[config.mk]
export PLATFORM = asap7
export DESIGN_NAME = spi_master_multi
export DESIGN_NICKNAME = d
export VERILOG_FILES = /design/src/rtl/spi_pkg.sv /design/src/rtl/spi_clk_gen.sv /design/src/rtl/spi_master_multi.sv
export SDC_FILE = /design/constraint.sdc
export NUM_CORES = 1
export LEC_CHECK = 0
export ABC_AREA = 0
export BUFFER_PORTS_ARGS = -buffer_cell BUFx2_ASAP7_75t_R
export CAP_MARGIN = 10
export CORE_MARGIN = 1
export CORE_UTILIZATION = 53
export CORNER = TC
export CTS_CLUSTER_SIZE = 20
export DETAILED_ROUTE_END_ITERATION = 8
export GPL_ROUTABILITY_DRIVEN = 0
export PLACE_DENSITY = 0.78
export RECOVER_POWER = 50
export SETUP_SLACK_MARGIN = 20.0
export SLEW_MARGIN = 10
export SYNTH_ARGS = -nofsm -noshare
export SYNTH_HDL_FRONTEND = slang
export SYNTH_HIERARCHICAL = 1
export SYNTH_MINIMUM_KEEP_SIZE = 0
export SYNTH_SLANG_ARGS = --single-unit
[constraint.sdc]
# times in ps, capacitances in fF
create_clock -name clk -period 440 [get_ports clk]
set_input_delay 132 -clock clk [delete_from_list [all_inputs] [get_ports clk]]
set_output_delay 132 -clock clk [all_outputs]
set_load 2 [all_outputs]
[src/rtl/spi_pkg.sv]
// Shared definitions for the SPI master: FSM state encoding and the per-transfer mode bundle.
package spi_pkg;

  localparam logic [1:0] ST_IDLE  = 2'd0;
  localparam logic [1:0] ST_SETUP = 2'd1;
  localparam logic [1:0] ST_SHIFT = 2'd2;
  localparam logic [1:0] ST_HOLD  = 2'd3;

  typedef struct packed {
    logic cpol;
    logic cpha;
    logic lsb_first;
  } spi_mode_t;

endpackage

[src/rtl/spi_clk_gen.sv]
// SPI clock generator: half-period tick counter, leading/trailing edge strobes and the registered sclk.
module spi_clk_gen #(
  parameter int HALF_PERIOD = 10
) (
  input  logic clk,
  input  logic reset_n,
  input  logic en,
  input  logic edge_en,
  input  logic cpol,
  output logic tick,
  output logic lead_edge,
  output logic trail_edge,
  output logic sclk
);

  localparam int HW = $clog2(HALF_PERIOD);
  localparam logic [HW-1:0] CNT_MAX = HW'(HALF_PERIOD - 1);

  logic [HW-1:0] cnt_r;
  logic          sclk_r;

  // Half-period counter, parked at zero while disabled so a new transfer starts aligned.
  always_ff @(posedge clk or negedge reset_n) begin
    if (!reset_n) begin
      cnt_r <= {HW{1'b0}};
    end else if (!en) begin
      cnt_r <= {HW{1'b0}};
    end else if (cnt_r == CNT_MAX) begin
      cnt_r <= {HW{1'b0}};
    end else begin
      cnt_r <= cnt_r + HW'(1);
    end
  end

  // Edge strobes; a leading edge is the one that moves sclk away from its idle level.
  always_comb begin
    tick       = en && (cnt_r == CNT_MAX);
    lead_edge  = tick && edge_en && (sclk_r == cpol);
    trail_edge = tick && edge_en && (sclk_r != cpol);
  end

  // sclk follows the idle polarity while disabled and toggles on each strobe otherwise.
  always_ff @(posedge clk or negedge reset_n) begin
    if (!reset_n) begin
      sclk_r <= 1'b0;
    end else if (!en) begin
      sclk_r <= cpol;
    end else if (lead_edge || trail_edge) begin
      sclk_r <= ~sclk_r;
    end else begin
      sclk_r <= sclk_r;
    end
  end

  assign sclk = sclk_r;

endmodule

[src/rtl/spi_master_multi.sv]
// Multi-slave SPI master: FSM, shift registers and chip-select decode around spi_clk_gen.
module spi_master_multi
  import spi_pkg::*;
#(
  parameter  int DATA_W      = 8,
  parameter  int NUM_CS      = 3,
  parameter  int HALF_PERIOD = 10,
  localparam int CS_W        = (NUM_CS > 1) ? $clog2(NUM_CS) : 1
) (
  input  logic              clk,
  input  logic              reset_n,
  input  logic              start,
  input  logic [CS_W-1:0]   cs_sel,
  input  logic              cpol,
  input  logic              cpha,
  input  logic              lsb_first,
  input  logic [DATA_W-1:0] tx_data,
  input  logic              miso,
  output logic              ready,
  output logic              busy,
  output logic              done,
  output logic [DATA_W-1:0] rx_data,
  output logic              mosi,
  output logic              sclk,
  output logic [NUM_CS-1:0] cs_n
);

  localparam int EW = $clog2(2 * DATA_W + 1);
  localparam logic [EW-1:0] EDGE_LAST = EW'(2 * DATA_W);
  localparam logic [EW-1:0] EDGE_PRE  = EW'(2 * DATA_W - 1);

  logic [1:0]        state_r;
  spi_mode_t         mode_r;
  logic [DATA_W-1:0] tx_sh_r;
  logic [DATA_W-1:0] rx_sh_r;
  logic [DATA_W-1:0] rx_data_r;
  logic [EW-1:0]     edge_cnt_r;
  logic [NUM_CS-1:0] cs_n_r;
  logic              mosi_r;
  logic              done_r;

  logic              accept_s;
  logic              clk_en_s;
  logic              edge_en_s;
  logic              cpol_s;
  logic              tick_s;
  logic              lead_s;
  logic              trail_s;
  logic              drive_s;
  logic              sample_s;
  logic [DATA_W-1:0] tx_ord_s;
  logic [NUM_CS-1:0] cs_dec_s;

  function automatic logic [DATA_W-1:0] bit_rev(input logic [DATA_W-1:0] v);
    logic [DATA_W-1:0] r;
    r = {DATA_W{1'b0}};
    for (int i = 0; i < DATA_W; i++) r[i] = v[DATA_W-1-i];
    return r;
  endfunction

  // Out-of-range indices decode to no select at all (dummy clocks).
  function automatic logic [NUM_CS-1:0] cs_decode(input logic [CS_W-1:0] sel);
    logic [NUM_CS-1:0] r;
    r = {NUM_CS{1'b1}};
    for (int i = 0; i < NUM_CS; i++) r[i] = (sel != CS_W'(i));
    return r;
  endfunction

  // Handshake, edge gating and per-mode drive/sample selection.
  always_comb begin
    accept_s  = start && (state_r == ST_IDLE);
    clk_en_s  = (state_r != ST_IDLE);
    edge_en_s = (state_r == ST_SETUP) || ((state_r == ST_SHIFT) && (edge_cnt_r != EDGE_LAST));
    cpol_s    = accept_s ? cpol : mode_r.cpol;
    tx_ord_s  = lsb_first ? bit_rev(tx_data) : tx_data;
    cs_dec_s  = cs_decode(cs_sel);
    if (mode_r.cpha) begin
      drive_s  = lead_s;
      sample_s = trail_s;
    end else begin
      drive_s  = trail_s && (edge_cnt_r != EDGE_PRE);
      sample_s = lead_s;
    end
  end

  spi_clk_gen #(
    .HALF_PERIOD(HALF_PERIOD)
  ) u_clk_gen (
    .clk       (clk),
    .reset_n   (reset_n),
    .en        (clk_en_s),
    .edge_en   (edge_en_s),
    .cpol      (cpol_s),
    .tick      (tick_s),
    .lead_edge (lead_s),
    .trail_edge(trail_s),
    .sclk      (sclk)
  );

  // Transfer FSM with the shift datapath; SHIFT keeps one quiet half-period after the last edge.
  always_ff @(posedge clk or negedge reset_n) begin
    if (!reset_n) begin
      state_r    <= ST_IDLE;
      mode_r     <= spi_mode_t'(3'b000);
      tx_sh_r    <= {DATA_W{1'b0}};
      rx_sh_r    <= {DATA_W{1'b0}};
      rx_data_r  <= {DATA_W{1'b0}};
      edge_cnt_r <= {EW{1'b0}};
      cs_n_r     <= {NUM_CS{1'b1}};
      mosi_r     <= 1'b0;
      done_r     <= 1'b0;
    end else begin
      done_r <= 1'b0;
      if (sample_s) rx_sh_r <= {rx_sh_r[DATA_W-2:0], miso};
      if (lead_s || trail_s) edge_cnt_r <= edge_cnt_r + EW'(1);
      if (drive_s) begin
        mosi_r  <= tx_sh_r[DATA_W-1];
        tx_sh_r <= {tx_sh_r[DATA_W-2:0], 1'b0};
      end
      case (state_r)
        ST_IDLE: begin
          mosi_r <= 1'b0;
          if (accept_s) begin
            state_r    <= ST_SETUP;
            mode_r     <= '{cpol: cpol, cpha: cpha, lsb_first: lsb_first};
            cs_n_r     <= cs_dec_s;
            edge_cnt_r <= {EW{1'b0}};
            rx_sh_r    <= {DATA_W{1'b0}};
            if (!cpha) begin
              mosi_r  <= tx_ord_s[DATA_W-1];
              tx_sh_r <= {tx_ord_s[DATA_W-2:0], 1'b0};
            end else begin
              tx_sh_r <= tx_ord_s;
            end
          end
        end
        ST_SETUP: begin
          if (tick_s) state_r <= ST_SHIFT;
        end
        ST_SHIFT: begin
          if (tick_s && (edge_cnt_r == EDGE_LAST)) state_r <= ST_HOLD;
        end
        ST_HOLD: begin
          if (tick_s) begin
            state_r   <= ST_IDLE;
            cs_n_r    <= {NUM_CS{1'b1}};
            mosi_r    <= 1'b0;
            done_r    <= 1'b1;
            rx_data_r <= mode_r.lsb_first ? bit_rev(rx_sh_r) : rx_sh_r;
          end
        end
        default: begin
          state_r <= ST_IDLE;
          cs_n_r  <= {NUM_CS{1'b1}};
          mosi_r  <= 1'b0;
        end
      endcase
    end
  end

  assign ready   = (state_r == ST_IDLE);
  assign busy    = ~ready;
  assign done    = done_r;
  assign rx_data = rx_data_r;
  assign mosi    = mosi_r;
  assign cs_n    = cs_n_r;

endmodule
==> metrics.md, run 1 <==
| Metric | Value |
|---|---|
| Crit path kind | `reg -> out` |
| HPWL Detailed | `about 460 um` |
| CP Data Required Time | `308 ps` |
| Outcome | `completed` |
| Area grow syn2layout | `16.1%` |
| Sw frac | `a little under two fifths` |
| RSZ-0062 raised after global routing | `false` |
| Area post-placement | `43.6 um2` |
| CTS tree | `built` |
| Most frequent cells in the layout | `DFFASRHQNx1, TIEHIx1, INVx1` |
| Final WL | `between 600 and 700 um` |
| CTS Buffer Depth | `2` |
| Ratio of cells with drive above 1 in the final layout | `between 40% and 50%` |
| Largest net degree at the start of global routing | `45` |
| Number of max-cap violations | `0` |
| Max IR drop VDD | `2520 uV` |
| Top fanout value on the critical path | `9` |
| Minimum clock period | `~380 ps` |
| Total track usage | `under 10%` |
| Starting density of the core | `55.7%` |
| Post-synthesis register bit count | `44` |
| Tcrit/Tclk final | `87.0%` |
| Crit. End Element | `output port` |
| Clock Pin Slew Worst Setup and Hold Paths | `40 ps` |
| Vias in the first global route | `2340` |
| Fillers | `385` |
| Drt first-iter violations | `approximately 120` |
| CTS sink count | `44` |
| Power per cell area | `11800 mW/mm2` |
| TNS Setup | `0 ps` |
| Power share of the clock group | `12.2%` |
| Total CTS buffers | `5` |
| Worst Tran Pin Value | `190 ps` |
| Pleak | `0.0315 uW` |
| Nets | `362` |
| Post-synthesis cell count | `270` |
| Seq pwr share | `40.4%` |
| Worst skew pair latency | `approximately 56 ps` |
| Final Cell Area | `43.9 um2` |
| Avg Inst Size Synth | `~0.14 um2` |
| Fin. max-slew vios | `0` |
| Net Switching | `199 uW` |
| Register area share after synthesis | `44.1%` |
| Critical Path AT | `around 250 ps` |
| DRC Markers | `0` |
| DR vias | `2606` |
| Post-synthesis cell type count | `41` |
| First-pass iteration count of the detailed router | `4` |
| Row count | `30` |
| Combinational Power Share | `between 40% and 50%` |
| Min-Delay Path Class | `reg -> reg` |
| Fmax | `between 2000 and 3000 MHz` |
| Postcts setup bufs | `0` |
| Final ANT Viol Nets | `0` |
| DIE HEIGHT | `10.4 um` |
| Count of input and output buffers | `32` |
| Grt total ovfl | `0` |
| Worst setup SP type | `register` |
| Netlist Area Pre-Place | `37.8 um2` |
| Vias per Instance | `6.42` |
| Count of final setup violators | `0` |
| Die area | `109 um2` |
| Final hold viol count | `0` |
| Cts repair resizes | `0` |
| First-pass GRT wire length | `1030 um` |
| CTS HTree Levels | `2` |
| Ys Warns | `33` |
| Die Wd | `10.4 um` |
| Mean routed wirelength per cell | `1.51 um` |
| Diodes inserted | `0` |
| I/O Pins | `33` |
| Int Power | `319 uW` |
| CTS Root Buffer Type | `BUFx2` |
| Core Region | `67.8 um2` |
| Hold Buf Count CTS | `0` |
| Worst Skew | `6.47 ps` |
| Relative max-transition margin | `40.5%` |
==> power groups by stage <==
stage	clock network [uW]	registers (uW)	logic (uW)
floorplan	0	208	214
global placement	0	214	246
detailed placement	0	214	248
CTS	63.6	210	249
global route	67.3	213	257
finish	63.0	209	245
==> layout make-up <==
type	count	area, um2	area share, %
sequential	44	16.7	38.0
clock buffer	6	0.569	1.30
multi-input combinational	166	17.8	40.6
clock inverter	2	0.160	0.366
tap	60	1.75	3.99
inverter	46	2.10	4.79
timing repair buffer	38	2.89	6.58
tie	44	1.92	4.39
==> critical path: stages, from the launching register on <==
cell and delay (ps):
DFFASRHQNx1 71, BUFx2 34, NAND2x1 21, BUFx2 34, INVx1 11, BUFx2 22
==> kinds of logic (layout without fill, tap and decap cells) <==
family / after synthesis / in the layout / share of synthesized area [%]
DFF: 44 / 44 / 44.1
other: 2 / 44 / 0.231
xor gates and xnor gates: 5 / 5 / 2.16
and+or+nand+nor: 84 / 84 / 22.0
AOI/OAI and AO/OA: 77 / 77 / 23.4
buffers and inverters: 58 / 92 / 8.02
==> final timing paths <==
check                      startpoint         end  slack [ps]  depth (start not counted)
setup / recovery           state_r[1]       ready          57                          5
hold / removal                cs_n[0]     cs_n[0]          58                          1
setup reg to reg           state_r[1]  tx_sh_r[4]          84                          9
hold reg to reg               cs_n[0]     cs_n[0]          58                          1
max in group asynchronous     reset_n     cs_n[1]         255                          1
min in group asynchronous     reset_n  rx_data[3]         105                          1
==> Yosys cell counts (all sizes together) <==
| library cell | count | area, um2 |
|---|---|---|
| AND5 | 4 | 0.816 |
| DFFASRHQN | 44 | 16.7 |
| OR2 | 10 | 0.991 |
| OA21 | 9 | 0.919 |
| NAND2 | 20 | 1.81 |
| OR3 | 6 | 0.525 |
| INV | 46 | 2.10 |
| NOR2 | 8 | 0.758 |
| OR4 | 2 | 0.219 |
| AO32 | 1 | 0.117 |
| AND3 | 11 | 0.991 |
| AOI21 | 1 | 0.117 |
| AO21 | 22 | 1.94 |
| TIEHI | 2 | 0.0875 |
| AND2 | 22 | 1.92 |
| AO211 | 1 | 0.233 |
| AO31 | 1 | 0.233 |
| BUF | 12 | 0.933 |
| OA22 | 1 | 0.146 |
| XOR2 | 3 | 0.481 |
| AO22 | 1 | 0.131 |
| OAI21 | 2 | 0.233 |
| AO221 | 7 | 1.11 |
| NAND3 | 1 | 0.292 |
| OA211 | 29 | 3.38 |
| XNOR2 | 2 | 0.335 |
| AOI22 | 2 | 0.292 |
==> per-stage QoR <==
| step | util, % | power, uW | hold slack [ps] | setup WS (ps) | std cells |
|---|---|---|---|---|---|
| finish | 64.7 | 517 | 57.9 | 57.1 | 406 |
| global route | 64.7 | 538 | 62.0 | 47.2 | 406 |
| CTS | 65.4 | 523 | 59.2 | 58.8 | 406 |
| detailed placement | 64.3 | 462 | 60.9 | 9.70 | 398 |
| global placement | 64.3 | 460 | 60.2 | 13.3 | 398 |
| floorplan | - | 422 | 57.6 | 15.2 | 312 |
==> per-layer routing <==
layer	GRT usage [%]	up-vias	wire length, um
M1	-	1015	-
M2	16.6	1452	248
M3	13.6	120	296
M4	2.46	19	53
M5	1.83	0	16
M6	0	0	0
M7	0	-	0
==> registers in the layout, indices dropped and copies added (netlist names) <==
register         cells
cs_n                 3
done                 1
edge_cnt_r           5
mode_r               3
mosi                 1
rx_data              8
rx_sh_r              8
state_r              2
tx_sh_r              8
u_clk_gen/cnt_r      4
u_clk_gen/sclk       1
Power figures use the tool's default switching activity.
==> run 2: changes to the inputs <==
--- a/config.mk
+++ b/config.mk
@@ -8,13 +8,15 @@
 export ABC_AREA = 0
 export BUFFER_PORTS_ARGS = -buffer_cell BUFx2_ASAP7_75t_R
 export CAP_MARGIN = 10
+export CELL_PAD_IN_SITES_DETAIL_PLACEMENT = 0
+export CELL_PAD_IN_SITES_GLOBAL_PLACEMENT = 1
 export CORE_MARGIN = 1
-export CORE_UTILIZATION = 53
+export CORE_UTILIZATION = 43
 export CORNER = TC
 export CTS_CLUSTER_SIZE = 20
 export DETAILED_ROUTE_END_ITERATION = 8
 export GPL_ROUTABILITY_DRIVEN = 0
-export PLACE_DENSITY = 0.78
+export PLACE_DENSITY_LB_ADDON = 0.1
 export RECOVER_POWER = 50
 export SETUP_SLACK_MARGIN = 20.0
 export SLEW_MARGIN = 10
==> run 2 against run 1 <==
Compared with the run above: die area increased by 19%; sequential power is essentially flat; clock power is 7.6% lower; core utilization is 13 points lower; sequential share of layout area decreased by 0.19 points; fmax shrank 0.90%; combinational power barely moved; clock skew down 0.26 ps; critical path depth did not move; final cell count increased by 2.2%; global-route usage decreased by 0.30 points; critical path type unchanged; critical endpoint unchanged; largest cell class unchanged.
==> metrics.md, run 2 (synthesis results as in run 1) <==
| Metric | Value |
|---|---|
| Outcome | `completed` |
| Ratio of cells with drive above 1 in the final layout | `40.3%` |
| Starting density of the core | `44.1%` |
| Area grow syn2layout | `16.6%` |
| CTS tree | `built` |
| M3 routed WL | `325 um` |
| Tcrit/Tclk final | `87.8%` |
| Vias in the first global route | `2515` |
| RSZ-0062 raised after global routing | `false` |
| Row count | `34` |
| Minimum clock period | `roughly 390 ps` |
| Worst skew pair latency | `around 57 ps` |
| Worst Tran Pin Value | `around 200 ps` |
| Hold Path Stages | `1` |
| DRC Markers | `0` |
| HPWL Detailed | `488 um` |
| First-pass iteration count of the detailed router | `2` |
| Core Region | `85.8 um2` |
| Worst path cell trace | `BUFx2, NAND2x1, BUFx2, INVx1, BUFx2` |
| Count of final setup violators | `0` |
| Max IR drop VDD | `2590 uV` |
| R2R Setup Slk | `78 ps` |
| Number of max-cap violations | `0` |
| Total track usage | `6.73%` |
| Fin. max-slew vios | `0` |
| Diodes inserted | `0` |
| Net Switching | `202 uW` |
| Critical Path AT | `254 ps` |
| Sw frac | `39.4%` |
| CTS Buffer Depth | `2` |
| WL M2 | `between 200 and 300 um` |
| CTS sink count | `44` |
| Power per cell area | `11600 mW/mm2` |
| Drt first-iter violations | `63` |
| Crit. End Element | `output port` |
| Total CTS buffers | `5` |
| First-pass GRT wire length | `1120 um` |
| Fmax | `~2600 MHz` |
| CP Data Required Time | `308 ps` |
| Relative max-transition margin | `between 30% and 40%` |
| Crit path top cell by count | `BUFx2` |
| Reg-to-Reg Start | `state_r[1]` |
| Min-Delay Path Class | `reg -> reg` |
| Worst Skew | `6.21 ps` |
| Count of input and output buffers | `32` |
| Placed cell count | `407` |
| Die Wd | `11.4 um` |
| Vias per Instance | `between 6 and 7` |
| Final ANT Viol Nets | `0` |
| Mean routed wirelength per cell | `1.60 um` |
| Cells on worst reg2reg path | `9` |
| Clock Pin Slew Worst Setup and Hold Paths | `45 ps` |
| Final WL | `663 um` |
| Top fanout value on the critical path | `9` |
| Nets | `363` |
| CTS Root Buffer Type | `BUFx2` |
| Final hold viol count | `0` |
| Crit path kind | `reg -> out` |
| Postcts setup bufs | `0` |
| Largest net degree at the start of global routing | `45` |
| HP Start | `cs_n[0]` |
| Worst path max stage delay | `71 ps` |
| Hold Buf Count CTS | `0` |
| Seq pwr share | `40.7%` |
| Combinational Power Share | `47.9%` |
| I/O Pins | `33` |
| Grt total ovfl | `0` |
| CTS HTree Levels | `2` |
| M4 Routed Length | `45 um` |
| Int Power | `311 uW` |
| Bufs and invs on worst path | `4` |
| Worst setup SP type | `register` |
| TNS Setup | `0 ps` |
| Die area | `129 um2` |
| Cts repair resizes | `0` |
| Power share of the clock group | `11.3%` |
| Most frequent cells in the layout | `DFFASRHQNx1, TIEHIx1, INVx1` |
| FF-to-FF End | `tx_sh_r[6]` |
| Hold endpoint | `cs_n[0]` |
| DR vias | `2595` |
| DIE HEIGHT | `11.4 um` |
| CP max stage cell | `DFFASRHQNx1` |
| Cell family with most CP delay | `buffers and inverters` |
| Pleak | `0.0314 uW` |
| Fin cells | `415` |
## run 2: cell types whose count changed in the layout (fill, tap and decap cells not counted), sizes merged
cell / delta
INV: +1
## run 2: worst max-delay path by stage
stage | from | endpoint | slack [ps] | cells past startpoint
after floorplan | start | rx_sh_r[6] | 15 | 12
after global placement | start | mosi | 20 | 10
after detailed placement | start | mosi | 15 | 10
after CTS | state_r[1] | ready | 56 | 5
after global routing | state_r[1] | ready | 42 | 5
final | state_r[1] | ready | 54 | 5
## run 2: metal layers
layer / share of wire [%] / up-vias / GRT usage [%]
M7: 0 / - / 0
M6: 0 / 0 / 0
M2: 41 / 1475 / 15.5
M4: 6.8 / 20 / 2.27
M3: 49 / 81 / 13.4
M1: - / 1019 / -
M5: 2.4 / 0 / 1.79
## run 2: layout make-up
class / instances / area, um2
Sequential cell: 44 / 16.7
Fill cell: 517 / 41.7
Tap cell: 68 / 1.98
Multi-Input combinational cell: 166 / 17.8
Tie cell: 44 / 1.92
Inverter: 46 / 2.10
Timing Repair Buffer: 39 / 2.96
Clock buffer: 5 / 0.365
Clock inverter: 3 / 0.277
## run 2: power by group through the flow
stage / logic [uW] / registers (uW) / clock network, uW
2_1_floorplan: 214 / 208 / 0
3_3_place_gp: 249 / 214 / 0
3_5_place_dp: 250 / 214 / 0
4_1_cts: 251 / 210 / 59.5
5_1_grt: 259 / 213 / 62.6
6_report: 246 / 209 / 58.2
## run 2: stage by stage
stage | util (%) | power (uW) | instance area, um2 | hold WS (ps) | setup slack (ps)
3_5_place_dp | 51.2 | 464 | 43.9 | 61.8 | 15.1
2_1_floorplan | - | 422 | 40.0 | 57.6 | 15.2
3_3_place_gp | 51.2 | 463 | 43.9 | 60.2 | 19.7
5_1_grt | 51.4 | 535 | 44.1 | 63.3 | 42.2
4_1_cts | 51.9 | 520 | 44.5 | 60.0 | 55.7
6_report | 51.4 | 513 | 44.1 | 58.9 | 53.6
## run 2: worst register-to-register path, delay by kind of cell, from the launching register on
kind                      cells  stage delay [ps]
xor gates and xnor gates      1               38
and+or+nand+nor               5              149
AOI/OAI and AO/OA             3               88
DFF                           1               69
==> run 3: changes to the inputs <==
==> constraint.sdc (replaced) <==
# times in ps, capacitances in fF
create_clock -name clk -period 350 [get_ports clk]
set_input_delay 105 -clock clk [delete_from_list [all_inputs] [get_ports clk]]
set_output_delay 105 -clock clk [all_outputs]
set_load 2 [all_outputs]
==> run 3 against run 2 <==
Compared with the run above: non-clock buffer count is 17 higher; worst hold slack got worse by 11 ps; core utilization up 2.9 points; final cell count grew 4.1%; combinational power grew 43%; sequential cell count unchanged; design area grew 5.6%; critical path type is now reg -> reg; highest routed layer unchanged.
==> metrics.md, run 3 (synthesis results as in run 1) <==
| Metric | Value |
|---|---|
| Count of input and output buffers | `32` |
| Crit path kind | `reg -> reg` |
| Fmax | `between 2000 and 3000 MHz` |
| Fin. max-slew vios | `0` |
| Die area | `roughly 130 um2` |
| Worst Tran Pin Value | `approximately 140 ps` |
| Starting density of the core | `44.1%` |
| CTS sink count | `44` |
| Final WS setup | `between 6 and 7 ps` |
| DR vias | `2692` |
| Seq pwr share | `between 30% and 40%` |
| Min-Delay Path Class | `in -> async` |
| Crit path from | `state_r[0]` |
| Vias per Instance | `6.23` |
| Number of max-cap violations | `0` |
| RSZ-0062 raised after global routing | `true` |
| Worst Skew | `6.46 ps` |
| Outcome | `completed` |
| Drt first-iter violations | `71` |
| Area grow syn2layout | `23.1%` |
| Grt total ovfl | `0` |
| Fillers | `486` |
| Hold Buf Count CTS | `0` |
| Pleak | `0.0357 uW` |
| Tcrit/Tclk final | `98.2%` |
| Int Power | `435 uW` |
| Power per cell area | `approximately 15000 mW/mm2` |
| CTS HTree Levels | `2` |
| DIE HEIGHT | `11.4 um` |
| Crit. End Element | `register` |
| Worst skew pair latency | `55 ps` |
| Nets | `between 300 and 400` |
| First-pass iteration count of the detailed router | `4` |
| I/O Pins | `33` |
| Final ANT Viol Nets | `0` |
| Net Switching | `261 uW` |
| Reg-to-Reg Start | `state_r[0]` |
| CTS tree | `built` |
| Place WS | `-44.8 ps` |
| Combinational Power Share | `50.5%` |
| CP Data Required Time | `387 ps` |
| Vias in the first global route | `2523` |
| Worst setup SP type | `register` |
| Ratio of cells with drive above 1 in the final layout | `44.8%` |
| HPWL Detailed | `519 um` |
| DRC Markers | `0` |
| Worst Hold Slack | `47.9 ps` |
| Core Region | `between 80 and 90 um2` |
| Largest net degree at the start of global routing | `33` |
| Row count | `34` |
| Diodes inserted | `0` |
| Clock Pin Slew Worst Setup and Hold Paths | `41 ps` |
| Critical Path AT | `380 ps` |
| Power share of the clock group | `11.9%` |
| Max IR drop VDD | `3220 uV` |
| Relative max-transition margin | `55.6%` |
| Final WL | `696 um` |
| Final hold viol count | `0` |
| CTS Root Buffer Type | `BUFx2` |
| Count of final setup violators | `0` |
| Minimum clock period | `344 ps` |
| Most frequent cells in the layout | `DFFASRHQNx1, TIEHIx1, INVx1` |
| Sw frac | `between 30% and 40%` |
| Top fanout value on the critical path | `3` |
| CTS Buffer Depth | `2` |
| Mean routed wirelength per cell | `around 1.6 um` |
| First-pass GRT wire length | `1160 um` |
| Die Wd | `about 11 um` |
| Total track usage | `7.03%` |
| Total CTS buffers | `5` |
## run 3: changes by cell type in the layout (fill, tap and decap cells not counted), moves of 2 or more
| cell | delta |
|---|---|
| BUFx2 | -2 |
| BUFx3 | +14 |
| BUFx6f | +5 |
| BUFx8 | +2 |
| INVx4 | -2 |
## run 3: power groups by stage
stage | registers (uW) | logic (uW) | clock network, uW
floorplan | 261 | 270 | 0
global placement | 266 | 325 | 0
detailed placement | 266 | 328 | 0
CTS | 262 | 342 | 84.4
global route | 266 | 372 | 88.0
finish | 262 | 352 | 83.0
## run 3: metrics by stage
stage | cells | instance area (um2) | util, % | TNS, ps | total power [uW]
CTS | 429 | 46.1 | 53.7 | 0 | 688
detailed placement | 415 | 44.6 | 52.0 | -814 | 594
global placement | 415 | 44.6 | 52.0 | -784 | 591
finish | 432 | 46.5 | 54.3 | 0 | 697
global route | 432 | 46.5 | 54.3 | -0.0334 | 726
floorplan | 312 | 40.0 | - | -794 | 531
## run 3: path summary, 6_finish.rpt
path | endpoint | slack, ps | cells past startpoint
worst min register to register | cs_n[0] | 59 | 1
worst max-delay path | mosi | 6 | 9
max in group asynchronous | rx_data[5] | 192 | 2
min in group clk | cs_n[0] | 59 | 1
worst max register to register | mosi | 6 | 9
worst min-delay path | u_clk_gen/cnt_r[3] | 48 | 1
## run 3: per-layer routing
metal	GRT usage (%)	part of all wire (%)	routed length [um]	up-vias
M3	14.6	50	346	106
M7	0	0	0	-
M6	0	0	0	0
M2	15.7	40	277	1515
M4	2.36	7.0	49	20
M5	1.59	3.2	22	0
M1	-	-	-	1051
## run 3: what timing repair did
item,in CTS,in global routing
pin swaps,1,7
cloned,1,0
hold endpoints to repair,0,0
setup buffers,5,3
setup endpoints to repair,18,23
resized for setup,5,6
## run 3: critical path, cell delays in order, from the launching register on
cell	delay (ps)
DFFASRHQNx1	74
AND3x4	34
NOR2x1	10
AO21x1	27
XOR2x2	37
AND3x2	33
OR2x2	22
OA21x2	26
AND5x1	41
AO221x1	21
## run 3: final cells by class
cell class              instances  area [um2]  share of cell area, %
multi-input cells             166        18.3                   39.3
flip-flops and latches         44        16.7                   35.8
repair buffers                 56        4.77                   10.2
inverters                      46        2.11                   4.54
well taps                      68        1.98                   4.26
tie cells                      44        1.92                   4.14
clock buffers                   7       0.714                   1.54
clock inverters                 1      0.0729                  0.157
